--- src/rtl/exe_rdy_gen_pkg.sv ---
// Shared constants, FSM state types and tag helper for the execution-side
// readiness generator.
package exe_pkg;

  localparam int unsigned PRG_SIG_WIDTH = 7;
  localparam int unsigned BRN_WIDTH     = 7;
  localparam int unsigned NUM_PORTS     = 4;

  localparam int unsigned FUN_MULT_BIT  = 0;
  localparam int unsigned FUN_ADD1_BIT  = 1;
  localparam int unsigned FUN_ADD2_BIT  = 2;
  localparam int unsigned FUN_ADDR_BIT  = 3;

  localparam int unsigned PORT_MUL      = 0;
  localparam int unsigned PORT_ALU1     = 1;
  localparam int unsigned PORT_ALU2     = 2;
  localparam int unsigned PORT_ADR      = 3;

  typedef enum logic {MUL_IDLE, MUL_BUSY} mul_state_t;
  typedef enum logic {ADR_IDLE, ADR_WAIT} adr_state_t;

  // A tag only wakes consumers when its valid bit is set.
  function automatic logic [PRG_SIG_WIDTH-1:0] wak_tag(input logic [PRG_SIG_WIDTH-1:0] pdst);
    return pdst[PRG_SIG_WIDTH-1] ? pdst : '0;
  endfunction

endpackage

--- src/rtl/exe_rdy_gen_if.sv ---
// Issue-stage <-> execution readiness bundle: dispatches in, availability and
// wakeup tags out.
interface exe_rdy_gen_if;
  import exe_pkg::*;

  logic                            mul_iss_vld;
  logic                            alu1_iss_vld;
  logic                            alu2_iss_vld;
  logic                            adr_iss_vld;
  logic [PRG_SIG_WIDTH-1:0]        mul_pdst;
  logic [PRG_SIG_WIDTH-1:0]        alu1_pdst;
  logic [PRG_SIG_WIDTH-1:0]        alu2_pdst;
  logic [PRG_SIG_WIDTH-1:0]        adr_pdst;
  logic                            mem_rdy_frm_dc;
  logic [BRN_WIDTH-1:0]            fls_frm_rob;
  logic [NUM_PORTS-1:0]            fun_rdy_to_is;
  logic [NUM_PORTS*PRG_SIG_WIDTH-1:0] prg_rdy_to_is;
  logic                            iss_err;

  modport master (
    output mul_iss_vld, alu1_iss_vld, alu2_iss_vld, adr_iss_vld,
    output mul_pdst, alu1_pdst, alu2_pdst, adr_pdst,
    output mem_rdy_frm_dc, fls_frm_rob,
    input  fun_rdy_to_is, prg_rdy_to_is, iss_err
  );

  modport slave (
    input  mul_iss_vld, alu1_iss_vld, alu2_iss_vld, adr_iss_vld,
    input  mul_pdst, alu1_pdst, alu2_pdst, adr_pdst,
    input  mem_rdy_frm_dc, fls_frm_rob,
    output fun_rdy_to_is, prg_rdy_to_is, iss_err
  );

endinterface

--- src/rtl/exe_rdy_gen_mul_trk.sv ---
// Non-pipelined multiplier tracker: countdown FSM that reports availability
// and broadcasts the latched destination when the count expires.
module mul_trk
  import exe_pkg::*;
#(
  parameter int unsigned MUL_LAT = 4
) (
  input  logic                     clk,
  input  logic                     rst,
  input  logic                     i_fls,
  input  logic                     i_vld,
  input  logic [PRG_SIG_WIDTH-1:0] i_pdst,
  output logic                     o_rdy,
  output logic [PRG_SIG_WIDTH-1:0] o_wak
);

  localparam logic [2:0] CNT_LOAD = 3'(MUL_LAT - 1);

  mul_state_t               r_state;
  logic [2:0]               r_cnt;
  logic [PRG_SIG_WIDTH-1:0] r_pdst;
  logic                     r_rdy;
  logic [PRG_SIG_WIDTH-1:0] r_wak;

  // rdy/wak are registered from the next count so they line up with the
  // cycle in which the counter reads zero.
  always_ff @(posedge clk) begin
    if (rst) begin
      r_state <= MUL_IDLE;
      r_cnt   <= '0;
      r_pdst  <= '0;
      r_rdy   <= 1'b0;
      r_wak   <= '0;
    end else if (i_fls) begin
      r_state <= MUL_IDLE;
      r_cnt   <= '0;
      r_rdy   <= 1'b1;
      r_wak   <= '0;
    end else if (i_vld && r_rdy) begin
      r_state <= MUL_BUSY;
      r_cnt   <= CNT_LOAD;
      r_pdst  <= i_pdst;
      r_rdy   <= 1'b0;
      r_wak   <= '0;
    end else begin
      case (r_state)
        MUL_IDLE: begin
          r_rdy <= 1'b1;
          r_wak <= '0;
        end
        MUL_BUSY: begin
          if (r_cnt == 3'd0) begin
            r_state <= MUL_IDLE;
            r_rdy   <= 1'b1;
            r_wak   <= '0;
          end else if (r_cnt == 3'd1) begin
            r_cnt <= 3'd0;
            r_rdy <= 1'b1;
            r_wak <= wak_tag(r_pdst);
          end else begin
            r_cnt <= r_cnt - 3'd1;
            r_rdy <= 1'b0;
            r_wak <= '0;
          end
        end
        default: begin
          r_state <= MUL_IDLE;
          r_rdy   <= 1'b1;
          r_wak   <= '0;
        end
      endcase
    end
  end

  assign o_rdy = r_rdy;
  assign o_wak = r_wak;

endmodule

--- src/rtl/exe_rdy_gen.sv ---
// Execution-side readiness generator: per-unit availability, wakeup tag
// broadcast, flush squash and sticky illegal-dispatch flag.
module exe_rdy_gen
  import exe_pkg::*;
#(
  parameter int unsigned MUL_LAT = 4
) (
  input  logic         clk,
  input  logic         rst,
  exe_rdy_gen_if.slave bus
);

  logic                     w_fls;
  logic                     w_unused_fls;
  logic                     w_mul_rdy;
  logic [PRG_SIG_WIDTH-1:0] w_mul_wak;
  logic [NUM_PORTS-1:0]     w_fun;
  logic [NUM_PORTS-1:0]     w_vld;

  logic                     r_alu_rdy;
  logic [PRG_SIG_WIDTH-1:0] r_alu1_wak;
  logic [PRG_SIG_WIDTH-1:0] r_alu2_wak;
  adr_state_t               r_adr_state;
  logic [PRG_SIG_WIDTH-1:0] r_adr_pdst;
  logic                     r_adr_rdy;
  logic [PRG_SIG_WIDTH-1:0] r_adr_wak;
  logic                     r_err;

  assign w_fls        = bus.fls_frm_rob[BRN_WIDTH-1];
  assign w_unused_fls = ^bus.fls_frm_rob[BRN_WIDTH-2:0];

  mul_trk #(.MUL_LAT(MUL_LAT)) u_mul_trk (
    .clk    (clk),
    .rst    (rst),
    .i_fls  (w_fls),
    .i_vld  (bus.mul_iss_vld),
    .i_pdst (bus.mul_pdst),
    .o_rdy  (w_mul_rdy),
    .o_wak  (w_mul_wak)
  );

  always_comb begin
    w_fun               = '0;
    w_fun[FUN_MULT_BIT] = w_mul_rdy;
    w_fun[FUN_ADD1_BIT] = r_alu_rdy;
    w_fun[FUN_ADD2_BIT] = r_alu_rdy;
    w_fun[FUN_ADDR_BIT] = r_adr_rdy;
    w_vld               = '0;
    w_vld[FUN_MULT_BIT] = bus.mul_iss_vld;
    w_vld[FUN_ADD1_BIT] = bus.alu1_iss_vld;
    w_vld[FUN_ADD2_BIT] = bus.alu2_iss_vld;
    w_vld[FUN_ADDR_BIT] = bus.adr_iss_vld;
  end

  always_ff @(posedge clk) begin
    if (rst) begin
      r_alu_rdy  <= 1'b0;
      r_alu1_wak <= '0;
      r_alu2_wak <= '0;
      r_err      <= 1'b0;
    end else begin
      r_alu_rdy  <= 1'b1;
      r_alu1_wak <= (!w_fls && bus.alu1_iss_vld && r_alu_rdy) ? wak_tag(bus.alu1_pdst) : '0;
      r_alu2_wak <= (!w_fls && bus.alu2_iss_vld && r_alu_rdy) ? wak_tag(bus.alu2_pdst) : '0;
      r_err      <= r_err | (|(w_vld & ~w_fun));
    end
  end

  // Stores finish on dispatch; only loads park the unit until data returns.
  always_ff @(posedge clk) begin
    if (rst) begin
      r_adr_state <= ADR_IDLE;
      r_adr_pdst  <= '0;
      r_adr_rdy   <= 1'b0;
      r_adr_wak   <= '0;
    end else if (w_fls) begin
      r_adr_state <= ADR_IDLE;
      r_adr_rdy   <= 1'b1;
      r_adr_wak   <= '0;
    end else begin
      case (r_adr_state)
        ADR_IDLE: begin
          r_adr_wak <= '0;
          if (bus.adr_iss_vld && r_adr_rdy && bus.adr_pdst[PRG_SIG_WIDTH-1]) begin
            r_adr_state <= ADR_WAIT;
            r_adr_pdst  <= bus.adr_pdst;
            r_adr_rdy   <= 1'b0;
          end else begin
            r_adr_rdy   <= 1'b1;
          end
        end
        ADR_WAIT: begin
          if (bus.mem_rdy_frm_dc) begin
            r_adr_state <= ADR_IDLE;
            r_adr_rdy   <= 1'b1;
            r_adr_wak   <= r_adr_pdst;
          end else begin
            r_adr_wak   <= '0;
          end
        end
        default: begin
          r_adr_state <= ADR_IDLE;
          r_adr_rdy   <= 1'b1;
          r_adr_wak   <= '0;
        end
      endcase
    end
  end

  always_comb begin
    bus.prg_rdy_to_is = '0;
    bus.prg_rdy_to_is[PORT_MUL*PRG_SIG_WIDTH  +: PRG_SIG_WIDTH] = w_mul_wak;
    bus.prg_rdy_to_is[PORT_ALU1*PRG_SIG_WIDTH +: PRG_SIG_WIDTH] = r_alu1_wak;
    bus.prg_rdy_to_is[PORT_ALU2*PRG_SIG_WIDTH +: PRG_SIG_WIDTH] = r_alu2_wak;
    bus.prg_rdy_to_is[PORT_ADR*PRG_SIG_WIDTH  +: PRG_SIG_WIDTH] = r_adr_wak;
  end

  assign bus.fun_rdy_to_is = w_fun;
  assign bus.iss_err       = r_err;

endmodule

--- src/flat_wrapper.sv ---
// flat-port wrapper written by rule: the top's interface ports become plain ports
module exe_rdy_gen_flat import exe_pkg::*;
#(
  parameter int unsigned MUL_LAT = 4
)
  (clk, rst, bus_mul_iss_vld, bus_alu1_iss_vld, bus_alu2_iss_vld, bus_adr_iss_vld, bus_mul_pdst, bus_alu1_pdst, bus_alu2_pdst, bus_adr_pdst, bus_mem_rdy_frm_dc, bus_fls_frm_rob, bus_fun_rdy_to_is, bus_prg_rdy_to_is, bus_iss_err);
  exe_rdy_gen_if bus_i ();
  input  logic clk;
  input  logic rst;
  input wire logic [$bits(bus_i.mul_iss_vld)-1:0] bus_mul_iss_vld;
  input wire logic [$bits(bus_i.alu1_iss_vld)-1:0] bus_alu1_iss_vld;
  input wire logic [$bits(bus_i.alu2_iss_vld)-1:0] bus_alu2_iss_vld;
  input wire logic [$bits(bus_i.adr_iss_vld)-1:0] bus_adr_iss_vld;
  input wire logic [$bits(bus_i.mul_pdst)-1:0] bus_mul_pdst;
  input wire logic [$bits(bus_i.alu1_pdst)-1:0] bus_alu1_pdst;
  input wire logic [$bits(bus_i.alu2_pdst)-1:0] bus_alu2_pdst;
  input wire logic [$bits(bus_i.adr_pdst)-1:0] bus_adr_pdst;
  input wire logic [$bits(bus_i.mem_rdy_frm_dc)-1:0] bus_mem_rdy_frm_dc;
  input wire logic [$bits(bus_i.fls_frm_rob)-1:0] bus_fls_frm_rob;
  output wire logic [$bits(bus_i.fun_rdy_to_is)-1:0] bus_fun_rdy_to_is;
  output wire logic [$bits(bus_i.prg_rdy_to_is)-1:0] bus_prg_rdy_to_is;
  output wire logic [$bits(bus_i.iss_err)-1:0] bus_iss_err;
  assign bus_i.mul_iss_vld = bus_mul_iss_vld;
  assign bus_i.alu1_iss_vld = bus_alu1_iss_vld;
  assign bus_i.alu2_iss_vld = bus_alu2_iss_vld;
  assign bus_i.adr_iss_vld = bus_adr_iss_vld;
  assign bus_i.mul_pdst = bus_mul_pdst;
  assign bus_i.alu1_pdst = bus_alu1_pdst;
  assign bus_i.alu2_pdst = bus_alu2_pdst;
  assign bus_i.adr_pdst = bus_adr_pdst;
  assign bus_i.mem_rdy_frm_dc = bus_mem_rdy_frm_dc;
  assign bus_i.fls_frm_rob = bus_fls_frm_rob;
  assign bus_fun_rdy_to_is = bus_i.fun_rdy_to_is;
  assign bus_prg_rdy_to_is = bus_i.prg_rdy_to_is;
  assign bus_iss_err = bus_i.iss_err;
  exe_rdy_gen #(.MUL_LAT(MUL_LAT)) u_core (.clk(clk), .rst(rst), .bus(bus_i));
endmodule
--- config.mk ---
export PLATFORM = ihp-sg13g2
export DESIGN_NAME = exe_rdy_gen_flat
export DESIGN_NICKNAME = d
export VERILOG_FILES = /design/src/rtl/exe_rdy_gen_pkg.sv /design/src/rtl/exe_rdy_gen_if.sv /design/src/rtl/exe_rdy_gen_mul_trk.sv /design/src/rtl/exe_rdy_gen.sv /design/src/flat_wrapper.sv
export SDC_FILE = /design/constraint.sdc
export NUM_CORES = 1
export LEC_CHECK = 0
export ABC_CLOCK_PERIOD_IN_PS = 800
export BUFFER_PORTS_ARGS = -buffer_cell sg13g2_buf_2
export CORE_ASPECT_RATIO = 0.75
export CORE_MARGIN = 20
export CORE_UTILIZATION = 45
export CTS_CLUSTER_DIAMETER = 30
export DETAILED_ROUTE_END_ITERATION = 10
export PLACE_DENSITY = 0.76
export SLEW_MARGIN = 20
export SYNTH_ARGS = -nofsm -noshare
export SYNTH_HDL_FRONTEND = slang
export SYNTH_HIERARCHICAL = 1
export SYNTH_SLANG_ARGS = --single-unit
export TNS_END_PERCENT = 20
--- constraint.sdc ---
create_clock -name clk -period 0.8 [get_ports clk]
set_input_delay 0.08 -clock clk [delete_from_list [all_inputs] [get_ports clk]]
set_output_delay 0.08 -clock clk [all_outputs]
set_load 0.03 [all_outputs]
# Word level (Yosys, flattened, before mapping)
# Index checks and enable logic that the tools add are counted.
# W data, S select, Z words.
[word_totals]
regBits = 51
inputBits = 42
output_inout_bits = 33
elab_cells = 80
[classes]
addsub = 1
eq_ne = 3
mux = 28
bitwise = 11
reduce_logical = 21
[op_table]
columns = ["op", "count"]
rows = [
  ["$mux W7", 6],
  ["$pmux W7 S2", 2],
  ["$mux W1", 13],
  ["$reduce_or A3 Y1", 3],
  ["$not A1 Y1", 8],
  ["$logic_and A1 B1 Y1", 7],
  ["$mux W2", 3],
  ["$pmux W1 S2", 3],
  ["$reduce_and A2 Y1", 3],
  ["$reduce_or A2 Y1", 3],
  ["$and A4 B4 Y4", 1],
  ["$not A4 Y4", 1],
  ["$reduce_or A4 Y1", 1],
  ["$eq A3 B1 Y1 const B", 1],
  ["$logic_not A3 Y1", 1],
  ["$mux W3", 1],
  ["$ne A3 B3 Y1 const B", 1],
  ["$reduce_and A3 Y1", 1],
  ["$sub A3 B1 Y3 const B", 1],
  ["$ne A2 B2 Y1 const B", 1],
  ["$reduce_bool A2 Y1", 1],
  ["$logic_not A1 Y1", 1],
  ["$or A1 B1 Y1", 1],
]

# Longest topological paths before layout
# Gate-level depths: netlist of the first run.
[depth]
word_depth = 6
depth_mapped = 5
ltp_nobuf = 3

# Hierarchy
# The synthesis of the first run kept the hierarchy.
[modules_own_cells]
columns = ["mod", "n_inst", "cells_per_inst", "area_each_um2", "seq_area_each_um2"]
rows = [
  ["exe_rdy_gen", 1, 103, 2302.5, 1567.6],
  ["mul_trk", 1, 73, 1487.8, 930.8],
]

# Worst setup path before layout of the first run
# OpenSTA, ideal clock, no wires.
[synth_path]
path_type = "reg-to-reg"
start = "reg u_core.u_mul_trk.r_state"
end = "reg u_core.u_mul_trk.r_wak[0], in the netlist u_core/u_mul_trk/o_wak[0]"
arrival_time_ns = 0.633
required_ns = 0.660
setup_slack_ns = 0.027
path_stages_with_launch = 4
n_path_buf = 0
path_cell_list = "dfrbpq_1 > and2_1 > nand4_1 > nor3_1"
[synth_via]
elab_chain_len = 2
[synth_lines]
columns = ["item", "line_no", "rtl"]
rows = [
  ["start: declaration", "exe_rdy_gen_mul_trk.sv:19", "mul_state_t r_state;"],
  ["start signal: assignment", "exe_rdy_gen_mul_trk.sv:29", "r_state <= MUL_IDLE;"],
  ["start signal: assignment", "exe_rdy_gen_mul_trk.sv:35", "r_state <= MUL_IDLE;"],
  ["start signal: assignment", "exe_rdy_gen_mul_trk.sv:40", "r_state <= MUL_BUSY;"],
  ["$not A1 Y1", "exe_rdy_gen_mul_trk.sv:46", "case (r_state)"],
  ["$pmux W7 S2 *", "exe_rdy_gen_mul_trk.sv:46", ""],
  ["end signal: assignment", "exe_rdy_gen_mul_trk.sv:59", "r_wak <= wak_tag(r_pdst);"],
  ["end: declaration", "exe_rdy_gen_mul_trk.sv:23", "logic [PRG_SIG_WIDTH-1:0] r_wak;"],
]
# Mark *: on every way between the ends. The rest lies on a longest branch, timed or not.
# A chain may end at the register's enable or synchronous reset.

# Worst setup path after layout of the first run
[layout_path]
start = "reg u_core.r_adr_state"
end = "reg u_core.r_adr_pdst[2]"
[layout_via]
elab_chain_len = 2
[layout_lines]
columns = ["item", "line_no", "rtl"]
rows = [
  ["start: declaration", "exe_rdy_gen.sv:23", "adr_state_t r_adr_state;"],
  ["start signal: assignment", "exe_rdy_gen.sv:72", "r_adr_state <= ADR_IDLE;"],
  ["start signal: assignment", "exe_rdy_gen.sv:77", "r_adr_state <= ADR_IDLE;"],
  ["start signal: assignment", "exe_rdy_gen.sv:85", "r_adr_state <= ADR_WAIT;"],
  ["$not A1 Y1 (no source line)", "-", ""],
  ["$reduce_and A3 Y1 (no source line)", "-", ""],
  ["end signal: assignment", "exe_rdy_gen.sv:86", "r_adr_pdst <= bus.adr_pdst;"],
  ["end: declaration", "exe_rdy_gen.sv:24", "logic [PRG_SIG_WIDTH-1:0] r_adr_pdst;"],
]
# Every way passes these cells.

==> flow_metrics.py, run 1 <==
metrics = {
    "run_status": {
        "status": "finished with violations",
        "violations": "negative setup slack",
    },
    "timing": {
        "tightest_slew_ns": 0.140,
        "fin_skew_ns": 0.00219,
        "fin_crit_ns": 0.801,
        "finalSetupViolCount": 1,
        "fmax_mhz": 1250,
        "final_max_slew_viol_count": 0,
        "period_share_pct": 100,
        "relSlewSlack_pct": 94.4,
        "drv_fanout": 0,
        "hold_viol_final": 0,
        "setup_ws_ns": -0.00114,
        "rsz0062_at_grt": "true",
    },
    "synth": {
        "synth_mux_area_share_pct": 7.18,
        "seq_area_frac_synth_pct": 65.9,
        "synthTopCellsByCount": "dfrbpq_1 (51), and2_1 (20), nor2b_1 (19), inv_1 (16), mux2_1 (15)",
        "ys_types": 25,
        "syn_area_um2": 3790,
        "yosys_most_used_dff": "dfrbpq_1",
        "synth-compound-area-share_pct": 2.78,
        "yosysMostFrequentCell": "dfrbpq_1",
        "synth-xor-area-share_pct": 0,
        "ys_top_cells_by_area": "dfrbpq_1 (66%), mux2_1 (7.2%), and2_1 (4.8%), nor2b_1 (4.5%), nor3_1 (2.4%)",
        "synth_simple_gate_area_share_pct": 17.4,
        "synth_comb_area_leader": "simple AND/OR/NAND/NOR gates",
        "yosysWarnings": 5,
        "syn_area_per_cell_um2": 21.5,
        "synth_cells": 176,
        "synth_top_cell_by_area": "dfrbpq_1",
        "ys_ff_latch": 51,
        "synthDominantCellAreaShare_pct": 65.9,
    },
    "final_layout": {
        "area_growth_pct": 36.2,
        "n_antenna_cell": 0,
        "final_cells": 325,
        "drive_gt1_share_pct": 28.6,
        "nets": 364,
    },
    "placement": {
        "portBuffers": 68,
        "hpwl_um": 5300,
        "gp_congestion": 0.544,
        "dp_cells": 295,
    },
    "die": {
        "initial_core_util_pct": 47.5,
        "rows": 20,
        "die_x_um": 146,
        "taps": 0,
        "die_h_um": 119,
        "ios": 75,
        "die-area_um2": 17400,
        "core-area_um2": 7980,
    },
    "route": {
        "via_per_inst": 4.51,
        "first_iter_violations": 49,
        "drc": 0,
        "num_vias": 1467,
        "ant_nets": 0,
        "wirelength_um": 6910,
        "drt-pass1-iter-count": 4,
        "wl_per_cell_um": 21.3,
    },
    "critical_path": {
        "critPathRequiredTime_ns": 0.91,
        "crit_slowest_cell": "dfrbpq_2",
        "crit_type": "reg -> reg",
        "slowest_delay_ns": 0.19,
        "arrival_ns": 0.92,
        "cp-end-kind": "flop",
        "startpoint_type": "flop",
        "cp_cell_sequence": "nor2b_2 > and4_1 > buf_8 > mux2_1",
        "path_max_fanout": 7,
    },
    "cts": {
        "cts-htree-levels": 3,
        "clk_latency_ns": 0.23,
        "clk_pin_slew_ns": 0.05,
        "root_buffer": "buf_4",
        "clkSinkCount": 51,
        "numCtsBuffers": 9,
        "cts_tree": "built",
        "cts_buffer_depth": 2,
    },
    "power_and_ir_drop": {
        "power_uw": 4770,
        "pwr-share-clk_pct": 20.3,
        "combPwrFrac_pct": 6.3,
        "share_seq_of_total_power_pct": 73.4,
        "p_int_uw": 4080,
        "netSwitchingFraction_pct": 14.4,
        "p_sw_uw": 687,
        "power-per-cell-area_nw_per_um2": 923,
        "p_leak_uw": 0.206,
        "peakVddDrop_mv": 7.03,
    },
    "global_route": {
        "grt_max_degree": 9,
        "gr-total-overflow": 0,
        "grt_usage_pct": 5.50,
        "grt_antenna_before_repair": 0,
        "grt_pass1_vias": 1539,
        "grt_pass1_wl_um": 10200,
    },
    "flow_run": {
        "maxCapViolations": 0,
    },
    "hold_path": {
        "hold_class": "in -> reg",
    },
}
[state kept, by name, summed over array words and instances (netlist names)]
name and cells:
u_core/u_mul_trk/r_cnt 3, u_core/u_mul_trk/r_state 1, u_core/u_mul_trk/o_rdy 1, u_core/bus.iss_err 1
u_core/r_adr_pdst 7, u_core/r_adr_state 1, u_core/r_alu1_wak 7, u_core/r_adr_wak 7
u_core/u_mul_trk/o_wak 7, u_core/u_mul_trk/r_pdst 7, u_core/r_adr_rdy 1, u_core/r_alu2_wak 7
u_core/r_alu_rdy 1
[what timing repair did]
action,in CTS,in global routing
gates cloned,0,0
pin swaps,1,0
setup buffers,0,3
endpoints found under the setup margin,6,22
hold buffers,11,2
endpoints found under the hold margin,11,2
gates resized for setup,0,8
[worst max-delay path, delay by kind of cell, from the launching register on]
| family | cells | cell delay, ns |
|---|---|---|
| flops | 1 | 0.19 |
| mux | 1 | 0.16 |
| simple gates | 2 | 0.23 |
| buf+inv | 1 | 0.10 |
[placed cells by master (no fill, tap or decap), types with 7 or more instances in the layout]
| master | n |
|---|---|
| buf_2 | 70 |
| nor2b_1 | 19 |
| nor3_1 | 8 |
| dlygate4sd3_1 | 13 |
| buf_4 | 12 |
| dfrbpq_1 | 48 |
| a21oi_1 | 7 |
| mux2_1 | 15 |
| and2_1 | 20 |
| buf_1 | 11 |
| tiehi | 51 |
| inv_1 | 21 |
[power groups by stage]
stage                     combinational (µW)  sequential [µW]  clock [µW]
final                                    299             3500         967
after global routing                     328             3500        1090
after CTS                                284             3500        1000
after detailed placement                 250             3550           0
after global placement                   242             3550           0
after floorplan                          143             3560           0
[kinds of logic (layout without fill, tap and decap cells)]
group                  count (synthesis)  after routing
multiplexers                          15             15
AO/OA/AOI/OAI                         11             11
AND/OR/NAND/NOR                       69             69
other                                  2             51
buffers and inverters                 28            128
flip-flops                            51             51
[metal layers]
metal   vias to the layer above  track usage (%)  wire length, µm
Metal1                      851                -                -
Metal5                        -                0                0
Metal2                      596             14.4             4040
Metal3                       20             8.36             2780
Metal4                        0           0.0816               93
[worst paths after layout]
check / cells past startpoint / to / slack [ns] / startpoint
max: 4 / u_core/r_adr_pdst[2] / -0.001 / u_core/r_adr_state
min reg2reg: 1 / u_core/r_adr_wak[4] / 0.27 / u_core/r_adr_pdst[4]
max reg2reg: 4 / u_core/r_adr_pdst[2] / -0.001 / u_core/r_adr_state
min: 3 / u_core/r_adr_state / 0.05 / bus_adr_pdst[6]
[through the flow]
step	TNS [ns]	setup WS (ns)	hold slack, ns	util, %	area [µm²]
finish	-0.00114	-0.00114	0.0516	64.7	5160
CTS	-0.00188	-0.00188	0.000714	63.6	5080
global route	-0.242	-0.0345	0.0472	64.7	5160
floorplan	0	0.0268	0.167	-	4150
detailed placement	-0.133	-0.0301	0.231	59.4	4740
global placement	0	0.0157	0.230	59.4	4740
[final cells by class]
cell class / instances / area (µm²)
timing repair buffer: 98 / 994
clock inverter: 5 / 27.2
fill: 394 / 2820
tie: 51 / 370
sequential: 51 / 2500
inverter: 16 / 87.1
multi-input combinational: 95 / 1050
clock buffer: 9 / 131
(Power assumes the default switching activity.)
==> run 2, diff against run 1 <==
Settings changed: ABC_CLOCK_PERIOD_IN_PS 800 to 900, CORE_UTILIZATION 45 to 50, PLACE_DENSITY 0.76 to 0.8.
Clock period 0.8 ns to 0.9 ns, I/O delays scaled along.
==> flow_metrics.py, run 2 (synthesis results as in run 1) <==
metrics = {
    "route": {
        "num_vias": 1413,
        "drt-pass1-iter-count": 4,
        "ant_nets": 0,
        "wl_metal2_um": 4000,
        "dr_wl_metal3_um": 2700,
        "wirelength_um": 6820,
        "drc": 0,
        "via_per_inst": 4.51,
        "first_iter_violations": 59,
        "wl_per_cell_um": 21.8,
        "dr_wl_metal4_um": 123,
        "top_layer": "Metal4",
    },
    "placement": {
        "portBuffers": 68,
        "hpwl_um": 5260,
        "dp_cells": 287,
        "gp_congestion": 0.572,
        "placed_area_um2": 4650,
    },
    "cts": {
        "postCtsSetupRepairBufs": 0,
        "cts_tree": "built",
        "cts-htree-levels": 3,
        "clk_pin_slew_ns": 0.05,
        "root_buffer": "buf_4",
        "clkSinkCount": 51,
        "cts_buffer_depth": 2,
        "clk_latency_ns": 0.23,
        "numCtsBuffers": 9,
    },
    "global_route": {
        "grt_antenna_before_repair": 0,
        "grt_usage_pct": 5.78,
        "gr-total-overflow": 0,
        "grt_pass1_wl_um": 10100,
        "grt_max_degree": 9,
        "grt_pass1_vias": 1478,
    },
    "die": {
        "rows": 19,
        "ios": 75,
        "core-area_um2": 7200,
        "taps": 0,
        "initial_core_util_pct": 52.6,
        "die-area_um2": 16200,
        "die_h_um": 115,
        "die_x_um": 141,
    },
    "final_layout": {
        "final_cells": 313,
        "final_common_cell": "buf_2",
        "nets": 352,
        "fill_cells": 332,
        "final_cell_mix": "buf_2 (69), dfrbpq_1 (51), tiehi (51)",
        "finalInstanceArea_um2": 5020,
        "area_growth_pct": 32.4,
        "n_antenna_cell": 0,
        "drive_gt1_share_pct": 27.2,
    },
    "timing": {
        "fin_crit_ns": 0.847,
        "tightest_slew_ns": 0.153,
        "setup_tns_ns": 0,
        "period_share_pct": 94.1,
        "final_max_slew_viol_count": 0,
        "relSlewSlack_pct": 93.9,
        "fmax_mhz": 1180,
        "rsz0062_at_grt": "false",
        "drv_fanout": 0,
        "fin_skew_ns": 0.00505,
        "hold_viol_final": 0,
        "finalSetupViolCount": 0,
    },
    "critical_path": {
        "crit_slowest_cell": "and4_2",
        "cp_cell_sequence": "nor2b_2 > and4_2 > mux2_1",
        "r2r_setup_slack_ns": 0.05,
        "slowest_delay_ns": 0.27,
        "path_max_fanout": 7,
        "arrival_ns": 0.96,
        "startpoint_type": "flop",
        "crit_type": "reg -> reg",
        "cp-end-kind": "flop",
        "crit_path_start": "u_core/r_adr_state",
        "critPathRequiredTime_ns": 1.01,
        "r2r_start": "u_core/r_adr_state",
    },
    "power_and_ir_drop": {
        "power-per-cell-area_nw_per_um2": 840,
        "p_leak_uw": 0.168,
        "peakVddDrop_mv": 10.8,
    },
    "hold_path": {
        "worstHoldStart": "rst",
        "hold_class": "in -> reg",
    },
    "flow_run": {
        "maxCapViolations": 0,
    },
    "run_status": {
        "status": "complete, no violations",
    },
}
## run 2: worst paths after layout
check,cells after the start,to
worst max-delay path,3,u_core/r_adr_pdst[4]
worst min-delay path,2,u_core/r_alu_rdy
worst max register to register,3,u_core/r_adr_pdst[4]
worst min register to register,1,u_core/r_adr_wak[5]
## run 2: stage by stage
stage / util, % / setup slack (ns) / power (µW) / hold slack (ns)
after CTS: 68.4 / 0.0138 / 4220 / 0.000443
after global placement: 64.6 / 0.0215 / 3360 / 0.240
after global routing: 69.6 / 0.000608 / 4360 / 0.0259
final: 69.6 / 0.0534 / 4210 / 0.0381
after floorplan: - / 0.127 / 3290 / 0.177
after detailed placement: 64.6 / 0.0114 / 3360 / 0.241
## run 2: metal layers
metal / global-route usage [%] / vias to the layer above
Metal1: - / 825
Metal2: 15.2 / 568
Metal3: 8.66 / 20
Metal4: 0 / 0
Metal5: 0 / -
## run 2: timing repair
action | CTS | global route
hold endpoints to repair | 7 | 5
gates resized for setup | 0 | 3
hold buffers | 7 | 5
endpoints found under the setup margin | 0 | 13
## run 2: final cells by class
| class | instances | area (µm²) | share of cell area, % |
|---|---|---|---|
| Sequential cell | 51 | 2500 | 49.8 |
| Multi-Input combinational cell | 95 | 1040 | 20.7 |
| Timing Repair Buffer | 86 | 865 | 17.3 |
| Tie cell | 51 | 370 | 7.38 |
| Clock buffer | 9 | 131 | 2.60 |
| Inverter | 16 | 87.1 | 1.74 |
| Clock inverter | 5 | 27.2 | 0.542 |
## run 2: power breakdown
group	internal, µW	switching (µW)
registers	3100	15.5
logic	131	118
clock network	385	468
## run 2: worst max-delay path: cells and delay by family, from the launching register on
family,cells,cell delay (ns)
flip-flops,1,0.20
multiplexers,1,0.18
AND/OR/NAND/NOR,2,0.35
==> run 3, diff against run 2 <==
Settings changed: ABC_CLOCK_PERIOD_IN_PS 900 to 800.
Clock period 0.9 ns to 0.8 ns, I/O delays scaled along.
==> flow_metrics.py, run 3 (synthesis results as in run 1) <==
metrics = {
    "route": {
        "via_per_inst": 4.63,
        "wirelength_um": 7250,
        "ant_nets": 0,
        "first_iter_violations": 82,
        "drt-pass1-iter-count": 4,
        "drc": 0,
        "num_vias": 1506,
        "wl_per_cell_um": 22.3,
    },
    "timing": {
        "finalSetupViolCount": 0,
        "fmax_mhz": 1270,
        "period_share_pct": 98.8,
        "tightest_slew_ns": 0.189,
        "fin_crit_ns": 0.790,
        "fin_skew_ns": 0.00531,
        "hold_viol_final": 0,
        "drv_fanout": 0,
        "relSlewSlack_pct": 92.5,
        "final_max_slew_viol_count": 0,
        "rsz0062_at_grt": "true",
        "whs_ns": 0.0529,
    },
    "global_route": {
        "grt_antenna_before_repair": 0,
        "metal2_usage_pct": 17.2,
        "grt_usage_pct": 6.19,
        "grtUsagemetal4_pct": 0,
        "grt_pass1_wl_um": 10800,
        "grt_pass1_vias": 1562,
        "grt_max_degree": 9,
        "use_metal3_pct": 8.60,
        "gr-total-overflow": 0,
        "busiest_layer": "Metal2",
    },
    "run_status": {
        "status": "complete, no violations",
    },
    "final_layout": {
        "nets": 364,
        "n_antenna_cell": 0,
        "final_cells": 325,
        "final_util_pct": 72.0,
        "fill_cells": 319,
        "final_cell_mix": "buf_2 (69), tiehi (51), dfrbpq_1 (48)",
        "area_growth_pct": 37.0,
        "final_common_cell": "buf_2",
        "drive_gt1_share_pct": 30.2,
    },
    "hold_path": {
        "hold_class": "in -> reg",
    },
    "placement": {
        "portBuffers": 68,
        "dp_cells": 298,
        "gp_congestion": 0.571,
        "hpwl_um": 5460,
    },
    "die": {
        "taps": 0,
        "rows": 19,
        "die_h_um": 115,
        "initial_core_util_pct": 52.6,
        "ios": 75,
        "die-area_um2": 16200,
        "core-area_um2": 7200,
        "die_x_um": 141,
    },
    "cts": {
        "numCtsBuffers": 9,
        "clk_pin_slew_ns": 0.05,
        "cts_tree": "built",
        "clk_latency_ns": 0.23,
        "clkSinkCount": 51,
        "cts-htree-levels": 3,
        "cts_buffer_depth": 2,
        "root_buffer": "buf_4",
    },
    "critical_path": {
        "path_max_fanout": 7,
        "startpoint_type": "flop",
        "critPathRequiredTime_ns": 0.90,
        "crit_type": "reg -> reg",
        "cp-end-kind": "flop",
        "arrival_ns": 0.89,
        "r2r_setup_slack_ns": 0.01,
    },
    "power_and_ir_drop": {
        "p_leak_uw": 0.161,
        "power_uw": 4790,
        "peakVddDrop_mv": 11.1,
        "power-per-cell-area_nw_per_um2": 922,
    },
    "flow_run": {
        "maxCapViolations": 0,
    },
}
[run 3: changes by cell type in the layout (fill, tap and decap cells not counted)]
cell      delta
buf_1        +9
nor3_1       -4
nor3_2       +4
dfrbpq_1     -3
dfrbpq_2     +3
buf_8        +2
nor2_1       -2
nor2_2       +2
nor2b_1      -2
nor2b_2      +2
and4_1       +1
and4_2       -1
buf_4        +1
[run 3: through the flow]
step	area, µm²	setup WS, ns	TNS [ns]
3_3_place_gp	4780	0.0159	0
6_report	5190	0.00969	0
3_5_place_dp	4780	-0.0262	-0.0660
5_1_grt	5190	-0.0281	-0.150
4_1_cts	5140	0.0000961	0
2_1_floorplan	4150	0.0268	0
[run 3: layer usage]
layer   wire (µm)  up-vias
Metal5         10        -
Metal4        205        2
Metal3       2780       29
Metal2       4260      627
Metal1          -      848
[run 3: path summary, 6_finish.rpt]
path                               start                         end  cells past startpoint
hold / removal           bus_adr_pdst[6]          u_core/r_adr_state                      3
setup reg to reg  u_core/u_mul_trk/o_rdy  u_core/u_mul_trk/r_pdst[3]                      4
hold reg to reg     u_core/r_adr_pdst[1]         u_core/r_adr_wak[1]                      1
setup / recovery  u_core/u_mul_trk/o_rdy  u_core/u_mul_trk/r_pdst[3]                      4
[run 3: layout make-up]
class | count | area (µm²) | area share, %
Timing Repair Buffer | 98 | 992 | 19.1
Multi-Input combinational cell | 95 | 1080 | 20.8
Tie cell | 51 | 370 | 7.13
Inverter | 16 | 87.1 | 1.68
Sequential cell | 51 | 2500 | 48.2
Clock inverter | 5 | 27.2 | 0.524
Clock buffer | 9 | 131 | 2.52
[run 3: worst max-delay path, cell delays in order, from the launching register on]
cell	delay, ns
dfrbpq_2	0.20
nand3b_1	0.10
buf_4	0.12
mux2_1	0.14
nor2b_1	0.10
[run 3: timing repair]
action	in CTS	in global routing
endpoints found under the hold margin	12	0
setup endpoints to repair	7	21
pin swaps	0	4
setup buffers	1	0
gates resized for setup	3	9
hold buffers	12	0
[run 3: power by group]
group / switching [µW] / internal, µW
clock network: 543 / 433
registers: 16.5 / 3490
logic: 144 / 162
total: 703 / 4080
